--- config.mk ---
export PLATFORM = asap7
export DESIGN_NAME = vga_timing_ctrl
export DESIGN_NICKNAME = d
export VERILOG_FILES = /design/src/rtl/vga_timing_ctrl.sv
export SDC_FILE = /design/constraint.sdc
export NUM_CORES = 1
export LEC_CHECK = 0
export BUFFER_PORTS_ARGS = -buffer_cell BUFx2_ASAP7_75t_R
export CORE_MARGIN = 1
export CORE_UTILIZATION = 41
export CORNER = TC
export DETAILED_ROUTE_END_ITERATION = 8
export REMOVE_ABC_BUFFERS = 1
export SKIP_CTS_REPAIR_TIMING = 1
export SYNTH_ARGS = -nofsm -noshare
export SYNTH_HDL_FRONTEND = slang
export SYNTH_SLANG_ARGS = --single-unit
--- constraint.sdc ---
# times in ps, capacitances in fF
create_clock -name pixel_clock -period 367 [get_ports pixel_clock]
set_clock_uncertainty 20 [all_clocks]
set_input_delay 36.7 -clock pixel_clock [delete_from_list [all_inputs] [get_ports pixel_clock]]
set_output_delay 36.7 -clock pixel_clock [all_outputs]
set_load 2 [all_outputs]
--- src/rtl/vga_timing_ctrl.sv ---
// vga_timing_ctrl
// Parametrised VGA timing generator and pixel output stage.
//
// Counts pixels/lines for a VESA-style mode (active, front porch, sync, back
// porch), publishes the current coordinate to an external renderer, and takes
// the renderer's colour back PIPE cycles later. Sync and blanking are delayed
// by the same amount, so colour and sync line up at the connector.
//
// Optional feature (compile-time macro VGA_TEST_PATTERN_EN):
//   adds input test_mode; when high the renderer colour is replaced by eight
//   vertical colour bars, delayed exactly like the normal colour path.
//
// Ports:
//   pixel_clock   in   pixel clock
//   reset         in   asynchronous, active-high reset
//   ce            in   clock enable; all state holds while low
//   test_mode     in   (VGA_TEST_PATTERN_EN only) select colour-bar pattern
//   x, y          out  current coordinate (h_cnt, v_cnt), straight from regs
//   pix_req       out  coordinate lies in the active area (combinational)
//   line_start    out  h_cnt == 0 (combinational)
//   frame_start   out  h_cnt == 0 and v_cnt == 0 (combinational)
//   red_in..      in   renderer colour, valid PIPE cycles after pix_req
//   h_sync/v_sync out  registered syncs at configured polarity
//   de            out  registered, delayed active-video flag
//   red..blue     out  registered colour, zero outside active video

module vga_timing_ctrl #(
    parameter int unsigned H_ADDR = 640,
    parameter int unsigned H_FP   = 16,
    parameter int unsigned H_SYNC = 96,
    parameter int unsigned H_BP   = 48,
    parameter int unsigned V_ADDR = 480,
    parameter int unsigned V_FP   = 10,
    parameter int unsigned V_SYNC = 2,
    parameter int unsigned V_BP   = 33,
    parameter int unsigned H_POL  = 0,
    parameter int unsigned V_POL  = 0,
    parameter int unsigned CNT_W  = 10,
    parameter int unsigned R_W    = 3,
    parameter int unsigned G_W    = 3,
    parameter int unsigned B_W    = 2,
    parameter int unsigned PIPE   = 2
) (
    input  logic             pixel_clock,
    input  logic             reset,
    input  logic             ce,
`ifdef VGA_TEST_PATTERN_EN
    input  logic             test_mode,
`endif
    output logic [CNT_W-1:0] x,
    output logic [CNT_W-1:0] y,
    output logic             pix_req,
    output logic             line_start,
    output logic             frame_start,
    input  logic [R_W-1:0]   red_in,
    input  logic [G_W-1:0]   green_in,
    input  logic [B_W-1:0]   blue_in,
    output logic             h_sync,
    output logic             v_sync,
    output logic             de,
    output logic [R_W-1:0]   red,
    output logic [G_W-1:0]   green,
    output logic [B_W-1:0]   blue
);

    localparam int unsigned H_TOTAL = H_ADDR + H_FP + H_SYNC + H_BP;
    localparam int unsigned V_TOTAL = V_ADDR + V_FP + V_SYNC + V_BP;

    localparam logic [CNT_W-1:0] H_LAST   = CNT_W'(H_TOTAL - 1);
    localparam logic [CNT_W-1:0] V_LAST   = CNT_W'(V_TOTAL - 1);
    localparam logic [CNT_W-1:0] H_ACT    = CNT_W'(H_ADDR);
    localparam logic [CNT_W-1:0] V_ACT    = CNT_W'(V_ADDR);
    localparam logic [CNT_W-1:0] HS_BEGIN = CNT_W'(H_ADDR + H_FP);
    localparam logic [CNT_W-1:0] HS_END   = CNT_W'(H_ADDR + H_FP + H_SYNC);
    localparam logic [CNT_W-1:0] VS_BEGIN = CNT_W'(V_ADDR + V_FP);
    localparam logic [CNT_W-1:0] VS_END   = CNT_W'(V_ADDR + V_FP + V_SYNC);

    localparam logic HS_ACT = 1'(H_POL);
    localparam logic VS_ACT = 1'(V_POL);

`ifdef VGA_TEST_PATTERN_EN
    localparam int unsigned BAR_W = H_ADDR / 8;
    // payload: {test_mode, bar[2:0], pix_req, vs_raw, hs_raw}
    localparam int unsigned DW = 7;
`else
    // payload: {pix_req, vs_raw, hs_raw}
    localparam int unsigned DW = 3;
`endif

    logic [CNT_W-1:0] h_cnt;
    logic [CNT_W-1:0] v_cnt;
    logic             hs_raw;
    logic             vs_raw;
    logic [DW-1:0]    pay_in;
    logic [DW-1:0]    tap;
    logic             tap_hs;
    logic             tap_vs;
    logic             tap_pr;
    logic [R_W-1:0]   col_r;
    logic [G_W-1:0]   col_g;
    logic [B_W-1:0]   col_b;

    // Pixel/line counters; vertical advances on the horizontal wrap.
    always_ff @(posedge pixel_clock or posedge reset) begin
        if (reset) begin
            h_cnt <= '0;
            v_cnt <= '0;
        end else if (ce) begin
            if (h_cnt == H_LAST) begin
                h_cnt <= '0;
                if (v_cnt == V_LAST) begin
                    v_cnt <= '0;
                end else begin
                    v_cnt <= v_cnt + CNT_W'(1);
                end
            end else begin
                h_cnt <= h_cnt + CNT_W'(1);
            end
        end
    end

    // Coordinate-time decodes.
    assign x           = h_cnt;
    assign y           = v_cnt;
    assign pix_req     = (h_cnt < H_ACT) && (v_cnt < V_ACT);
    assign line_start  = (h_cnt == '0);
    assign frame_start = (h_cnt == '0) && (v_cnt == '0);
    assign hs_raw      = (h_cnt >= HS_BEGIN) && (h_cnt < HS_END);
    assign vs_raw      = (v_cnt >= VS_BEGIN) && (v_cnt < VS_END);

`ifdef VGA_TEST_PATTERN_EN
    logic [2:0] bar;
    logic       tap_tm;
    logic [2:0] tap_bar;

    // Bar index; anything past bar 7 lies in blanking and is masked by de.
    assign bar     = 3'(h_cnt / CNT_W'(BAR_W));
    assign pay_in  = {test_mode, bar, pix_req, vs_raw, hs_raw};
    assign tap_tm  = tap[6];
    assign tap_bar = tap[5:3];
`else
    assign pay_in  = {pix_req, vs_raw, hs_raw};
`endif

    assign tap_hs = tap[0];
    assign tap_vs = tap[1];
    assign tap_pr = tap[2];

    // PIPE-stage delay matching the renderer latency; zero means pass-through.
    generate
        if (PIPE > 0) begin : g_dly
            logic [DW-1:0] dly [PIPE];

            always_ff @(posedge pixel_clock or posedge reset) begin
                if (reset) begin
                    for (int unsigned i = 0; i < PIPE; i++) begin
                        dly[i] <= '0;
                    end
                end else if (ce) begin
                    dly[0] <= pay_in;
                    for (int unsigned i = 1; i < PIPE; i++) begin
                        dly[i] <= dly[i-1];
                    end
                end
            end

            assign tap = dly[PIPE-1];
        end else begin : g_nodly
            assign tap = pay_in;
        end
    endgenerate

    // Colour source: renderer, or the bar pattern when enabled.
    always_comb begin
        col_r = red_in;
        col_g = green_in;
        col_b = blue_in;
`ifdef VGA_TEST_PATTERN_EN
        if (tap_tm) begin
            col_r = {R_W{tap_bar[2]}};
            col_g = {G_W{tap_bar[1]}};
            col_b = {B_W{tap_bar[0]}};
        end
`endif
    end

    // Connector register: syncs at polarity, colour blanked outside active video.
    always_ff @(posedge pixel_clock or posedge reset) begin
        if (reset) begin
            h_sync <= ~HS_ACT;
            v_sync <= ~VS_ACT;
            de     <= 1'b0;
            red    <= '0;
            green  <= '0;
            blue   <= '0;
        end else if (ce) begin
            h_sync <= tap_hs ? HS_ACT : ~HS_ACT;
            v_sync <= tap_vs ? VS_ACT : ~VS_ACT;
            de     <= tap_pr;
            red    <= tap_pr ? col_r : '0;
            green  <= tap_pr ? col_g : '0;
            blue   <= tap_pr ? col_b : '0;
        end
    end

endmodule

==> results.txt, run 1 <==
----------------------------------------------------
[Critical path]
  Max incr delay on CP ... 88 ps
  Worst Setup Start Kind ... flip-flop
  Slowest stage cell on the critical path ... DFFASRHQNx1_ASAP7_75t_R
  Count of buffer and inverter cells on the critical path ... 1
  Data required time of the worst path ... 310 ps
  Critical Setup Path Class ... reg -> out
  Dominant delay contributor by cell family on the critical path ... simple AND/OR/NAND/NOR gates
  Critical path data arrival time ... about 270 ps
  Critical path peak fanout ... 7
  R2r setup slk ... around 55 ps
  Chain of cells forming the critical path ... AND4x1 -> AND5x1 -> AND2x2 -> BUFx2
  Type of element capturing the critical path ... output pin

[Logic synthesis]
  Synth top area share ... a little over 50%
  Async set-reset flop share out of synthesis ... 100%
  Most frequent cell after synthesis ... DFFASRHQNx1_ASAP7_75t_R
  Top cell types by occurrence after synthesis ... 37 x DFFASRHQNx1_ASAP7_75t_R, 35 x INVx1_ASAP7_75t_R, 12 x OR3x1_ASAP7_75t_R
  Distinct cells, synth ... 28
  Biggest area contributors in the synthesized netlist ... DFFASRHQNx1_ASAP7_75t_R 51%, INVx1_ASAP7_75t_R 5.6%, AO22x1_ASAP7_75t_R 3.8%
  Syn avg cell area ... 0.149 µm²
  Leading area contributor after synthesis ... DFFASRHQNx1_ASAP7_75t_R
  Leading register cell type out of synthesis ... DFFASRHQNx1_ASAP7_75t_R
  Number of warnings issued by yosys ... 1
  Fraction of the yosys area taken by sequential cells ... 51.1%
  Flip-flop and latch count after synthesis ... 37
  Netlist Area Pre-Place ... 27.5 µm²
  Post-Synthesis Cells ... ~180

[Final layout]
  Final Net Count ... 299
  Inserted Diodes ... 0
  Ratio of cells with drive above 1 in the final layout ... a little under two fifths
  Cell area after layout ... 36.0 µm²
  Final Core Density ... 54.5%
  Synthesis-to-finish area growth ... 31.0%
  Number of standard cells in the final layout excluding fillers ... 349

[Pwr]
  VDD IR max ... ~0.0021 V
  Fraction of power consumed by the clock network ... between 20 and 25%
  Standby leakage power ... between 20 and 25 nW
  PD cells ... roughly 9900 nW/µm²
  Switching power summed over all nets ... 0.128 mW
  Share of total power in sequential cells ... 43.2%
  Switching power as a share of total power ... 35.9%
  Internal power consumption ... 0.229 mW
  Combinational cell fraction of total power ... between 30% and 40%

[STA]
  Ratio of final minimum period to clock period ... 89.5%
  Setup repair after global routing missed its margin ... false
  Final critical-path setup slack ... 38.4 ps
  Post-Route Setup TNS ... 0 ps
  Fmax ... 3.04 GHz
  Count of final setup violators ... 0
  Final min period ... 329 ps
  Transition time of the tightest slew-check pin ... 101 ps
  Number of pins exceeding their max-slew limit in the final report ... 0
  Slew Limit Headroom ... 68.6%
  Final Hold Fails ... 0

[Detailed routing]
  Drt pass-1 iters ... 2
  M3 wire len ... between 200 and 300 µm
  Total via count after detailed routing ... approximately 2000
  Remaining antenna violation count ... 0
  Remaining routing DRC violations ... 0
  Post-Route WL ... ~530 µm
  DR WL M4 ... about 35 µm
  M2 wire length ... 204 µm
  Vias per inst ... 5.83
  Post-DR wirelength/cell ... 1.53 µm
  Count of routing violations after the opening detailed-route iteration ... 23

[Worst hold path]
  Worst hold-check path type ... in -> reg

[Placement]
  Post-Place Worst Slack ... 61.3 ps
  IO Port Bufs ... 44
  Placement Cell Area ... 33.8 µm²
  Sum of net half-perimeters after detailed placement ... 380 µm
  Routability congestion estimate ... 0.510
  Cell Count Post-Placement ... ~320

[GRT]
  Pin count of the biggest net entering global routing ... 28
  Global route total overflow ... 0
  Total global routing track utilization ... about 6.4%
  Number of global-route vias before repair ... 1859
  Wire length of the first global-routing pass ... 819 µm

[Clock network]
  CTS clk-pin slew, worst paths ... about 35 ps
  Total number of H-tree levels ... 2
  Insertion delay to the later sink of the worst-skew pair ... 53 ps
  Root Buffer Master ... BUFx2_ASAP7_75t_R
  Number of sinks handled by clock tree synthesis ... 37
  Clock buffers created by TritonCTS ... 5
  Clock tree from TritonCTS ... done
  Bufs on Longest Clock Path ... 2

[Floorplanning]
  Core Area ... 66.0 µm²
  Std-Cell Rows ... 30
  Die height ... 10.2 µm
  Initial Util ... between 40% and 50%
  Die area ... 104 µm²
  Die width ... just over 10 µm
  I/O Pins ... 45

[Job]
  Max-capacitance violation count ... 0

[Outcome]
  Status ... finished clean

----------------------------------------------------
worst reg2reg max path: stages (launching register included):
cell and delay (ps):
DFFASRHQNx1_ASAP7_75t_R 81, OR2x2_ASAP7_75t_R 33, OR5x1_ASAP7_75t_R 81, OR5x1_ASAP7_75t_R 61
AOI22x1_ASAP7_75t_R 16
worst paths after layout:
path                               from      endpoint  depth (start not counted)
setup / recovery                   x[9]   frame_start                          4
hold / removal                       ce  g_dly.dly[4]                          3
setup reg to reg                   x[4]          y[3]                          4
hold reg to reg            g_dly.dly[4]  g_dly.dly[4]                          1
max in group asynchronous         reset          y[0]                          5
min in group asynchronous         reset        red[1]                          4
final cells by class:
class	instances	area (µm²)
Clock buffer	7	0.773
Clock inverter	1	0.0875
Fill cell	391	30.0
Inverter	38	1.71
Multi-Input combinational cell	102	11.1
Sequential cell	37	14.0
Tap cell	60	1.75
Tie cell	37	1.62
Timing Repair Buffer	67	4.94
placed cells by master, fill, tap and decap left out, types with 4 or more instances in the layout:
cell	n
AO22x1_ASAP7_75t_R	8
NAND2x1_ASAP7_75t_R	9
INVx1_ASAP7_75t_R	35
AND3x1_ASAP7_75t_R	6
TIEHIx1_ASAP7_75t_R	37
OR5x1_ASAP7_75t_R	5
DFFASRHQNx1_ASAP7_75t_R	37
XNOR2x1_ASAP7_75t_R	5
OR3x1_ASAP7_75t_R	12
BUFx3_ASAP7_75t_R	4
AND5x1_ASAP7_75t_R	5
OA21x2_ASAP7_75t_R	9
XNOR2x2_ASAP7_75t_R	6
AND2x2_ASAP7_75t_R	6
BUFx2_ASAP7_75t_R	68
NOR2x1_ASAP7_75t_R	6
AO21x1_ASAP7_75t_R	5
state kept, by name, indices dropped and copies added (netlist names):
name       cells
red            3
v_sync         1
tap            3
x             10
y             10
h_sync         1
g_dly.dly      3
de             1
green          3
blue           2
routing by layer:
metal / global-route usage (%) / vias up / share of wire [%]
M7: 0 / - / 0
M2: 13.6 / 1128 / 38
M6: 0 / 0 / 0
M3: 12.9 / 93 / 50
M1: - / 782 / -
M5: 2.35 / 0 / 4.5
M4: 2.38 / 30 / 6.6
power groups by stage:
stage	Combinational, mW	Clock, mW	Sequential [mW]
after floorplan	0.0856	0	0.155
after global placement	0.120	0	0.157
after detailed placement	0.121	0	0.157
after CTS	0.121	0.0806	0.154
after global routing	0.132	0.0836	0.156
final	0.124	0.0793	0.154
per-stage QoR:
step	hold slack (ps)	power, mW
floorplan	11.8	0.241
global placement	36.7	0.278
detailed placement	37.1	0.278
CTS	-25.6	0.356
global route	3.86	0.371
finish	3.59	0.357
cells by family (layout without fill, tap and decap cells):
kind of cell,count (synthesis),count (layout),synth area share [%]
XOR/XNOR,11,11,6.69
buffers and inverters,44,113,8.39
flip-flops,37,37,51.1
AND/OR/NAND/NOR,60,60,20.8
AO/OA/AOI/OAI,31,31,12.9
other,1,37,0.159
Power figures use the tool's default switching activity.
==> run 2, diff against run 1 <==
--- a/config.mk
+++ b/config.mk
@@ -9,6 +9,8 @@
 export CORE_MARGIN = 1
 export CORE_UTILIZATION = 41
 export CORNER = TC
+export CTS_BUF_LIST = BUFx4_ASAP7_75t_R
+export CTS_CLUSTER_SIZE = 14
 export DETAILED_ROUTE_END_ITERATION = 8
 export REMOVE_ABC_BUFFERS = 1
 export SKIP_CTS_REPAIR_TIMING = 1
==> constraint.sdc (replaced) <==
# times in ps, capacitances in fF
create_clock -name pixel_clock -period 367 [get_ports pixel_clock]
set_clock_uncertainty 20 [all_clocks]
set_input_delay 91.75 -clock pixel_clock [delete_from_list [all_inputs] [get_ports pixel_clock]]
set_output_delay 91.75 -clock pixel_clock [all_outputs]
set_load 2 [all_outputs]
==> run 2 against run 1 <==
  * Fmax is 9.9% lower
  * Utilization decreased by 0.79 points
  * Die area unchanged
  * Cell count fell by 2.6%
  * Critical path depth did not move
  * Via count rose by 0.84%
  * Non-clock buffer count decreased by 9
  * Routed wire length shrank 0.56%
  * Clock power is 12% lower
  * Largest cell class unchanged
==> results.txt, run 2 (synthesized netlist as in run 1, its figures left out) <==
----------------------------------------------------
[Outcome]
  Status ... finished clean

[Floorplanning]
  Std-Cell Rows ... 30
  Die width ... 10.2 µm
  Die height ... ~10 µm
  Initial Util ... 41.6%
  Core Area ... 66.0 µm²
  I/O Pins ... 45
  Die area ... 104 µm²

[Detailed routing]
  M2 wire length ... 194 µm
  Remaining routing DRC violations ... 0
  Count of routing violations after the opening detailed-route iteration ... just under 60
  Remaining antenna violation count ... 0
  Post-DR wirelength/cell ... 1.56 µm
  Drt pass-1 iters ... 2
  Total via count after detailed routing ... 2050
  Vias per inst ... ~6
  M3 wire len ... about 270 µm
  DR WL M4 ... 47 µm
  Post-Route WL ... 530 µm

[Clock network]
  Insertion delay to the later sink of the worst-skew pair ... between 50 and 60 ps
  CTS clk-pin slew, worst paths ... roughly 24 ps
  Number of sinks handled by clock tree synthesis ... 37
  Bufs on Longest Clock Path ... 2
  Clock tree from TritonCTS ... done
  Clock buffers created by TritonCTS ... 5
  Root Buffer Master ... BUFx4_ASAP7_75t_R
  Total number of H-tree levels ... 2

[STA]
  Fmax ... 2.74 GHz
  Number of pins exceeding their max-slew limit in the final report ... 0
  Final Hold Fails ... 0
  Slew Limit Headroom ... ~67%
  Final critical-path setup slack ... 2.34 ps
  Final min period ... 365 ps
  Transition time of the tightest slew-check pin ... 104 ps
  Count of final setup violators ... 0
  Setup repair after global routing missed its margin ... true
  Ratio of final minimum period to clock period ... 99.4%

[Pwr]
  PD cells ... just over 10000 nW/µm²
  VDD IR max ... about 0.0026 V
  Standby leakage power ... 24.3 nW

[GRT]
  Number of global-route vias before repair ... 1874
  Global route total overflow ... 0
  Wire length of the first global-routing pass ... 855 µm
  Pin count of the biggest net entering global routing ... 28
  Total global routing track utilization ... 6.59%

[Worst hold path]
  Worst hold-check path type ... in -> reg

[Placement]
  Post-Place Worst Slack ... 49.0 ps
  Placement Cell Area ... 34.2 µm²
  Sum of net half-perimeters after detailed placement ... 385 µm
  IO Port Bufs ... 44
  Routability congestion estimate ... 0.505

[Final layout]
  Ratio of cells with drive above 1 in the final layout ... 34.6%
  Commonest cells after routing, fill and taps aside ... 43 x BUFx2_ASAP7_75t_R, 37 x DFFASRHQNx1_ASAP7_75t_R, 37 x TIEHIx1_ASAP7_75t_R
  FF+latch area ... 14.0 µm²
  Synthesis-to-finish area growth ... 29.1%
  Cell area after layout ... roughly 35 µm²
  Final Core Density ... 53.7%
  Count of fill cells added during filler insertion ... 401
  Inserted Diodes ... 0
  Leading cell type in the layout, fill and taps excluded ... BUFx2_ASAP7_75t_R
  Area of the multi-input gates ... 11.1 µm²
  Final Net Count ... 290

[Critical path]
  Data required time of the worst path ... 255 ps
  Count of buffer and inverter cells on the critical path ... 1
  Critical path peak fanout ... 5
  Worst Setup Start Kind ... flip-flop
  Chain of cells forming the critical path ... AND4x1 -> AND5x1 -> AND2x2 -> BUFx6f
  Critical Setup Path Class ... reg -> out
  Slowest stage cell on the critical path ... DFFASRHQNx1_ASAP7_75t_R
  Max incr delay on CP ... roughly 76 ps
  Dominant delay contributor by cell family on the critical path ... simple AND/OR/NAND/NOR gates
  Critical path data arrival time ... ~250 ps
  Type of element capturing the critical path ... output pin

[Job]
  Max-capacitance violation count ... 0

----------------------------------------------------
## run 2: changes by cell type in the layout (fill, tap and decap cells not counted)
cell / before / now
BUFx2_ASAP7_75t_R: 68 / 43
BUFx10_ASAP7_75t_R: 2 / 0
BUFx4_ASAP7_75t_R: 0 / 5
BUFx3_ASAP7_75t_R: 4 / 13
BUFx6f_ASAP7_75t_R: 0 / 2
INVx2_ASAP7_75t_R: 3 / 5
## run 2: cell type report
cell class	count	area share [%]
sequential	37	39.5
multi-input combinational	102	31.3
timing repair buffer	58	12.9
tap	60	4.93
inverter	38	4.81
tie	37	4.56
clock buffer	5	1.44
clock inverter	3	0.575
## run 2: per-layer routing
layer | vias to the layer above | track usage, % | part of all wire [%]
M6 | 0 | 0 | 0
M5 | 0 | 2.23 | 4.2
M2 | 1146 | 14.1 | 37
M4 | 31 | 2.74 | 8.9
M1 | 763 | - | -
M7 | - | 0 | 0
M3 | 110 | 13.3 | 50
## run 2: report_power, final
group / leakage (nW) / switching (mW) / internal (mW)
Sequential: 6.51 / 0.0193 / 0.129
Clock: 0.801 / 0.0426 / 0.0274
Combinational: 17.0 / 0.0692 / 0.0719
Total: 24.3 / 0.131 / 0.228
## run 2: path summary, 6_finish.rpt
kind                                   start  cells after the start           end  slack (ps)
worst max-delay path                    y[5]                      4   frame_start           2
worst min-delay path               red_in[2]                      2        red[2]          33
worst max register to register          x[3]                      5          y[3]          48
worst min register to register  g_dly.dly[4]                      1  g_dly.dly[4]          38
max in group asynchronous              reset                      3          y[9]         216
min in group asynchronous              reset                      2        red[0]          35
## run 2: per-stage QoR
step	power [mW]	hold WS, ps	setup TNS [ps]	cells
floorplan	0.241	34.5	0	214
finish	0.359	32.6	0	340
detailed placement	0.281	37.6	0	326
global placement	0.281	36.9	0	326
CTS	0.350	32.0	-8.30	334
global route	0.373	30.1	-3.61	340
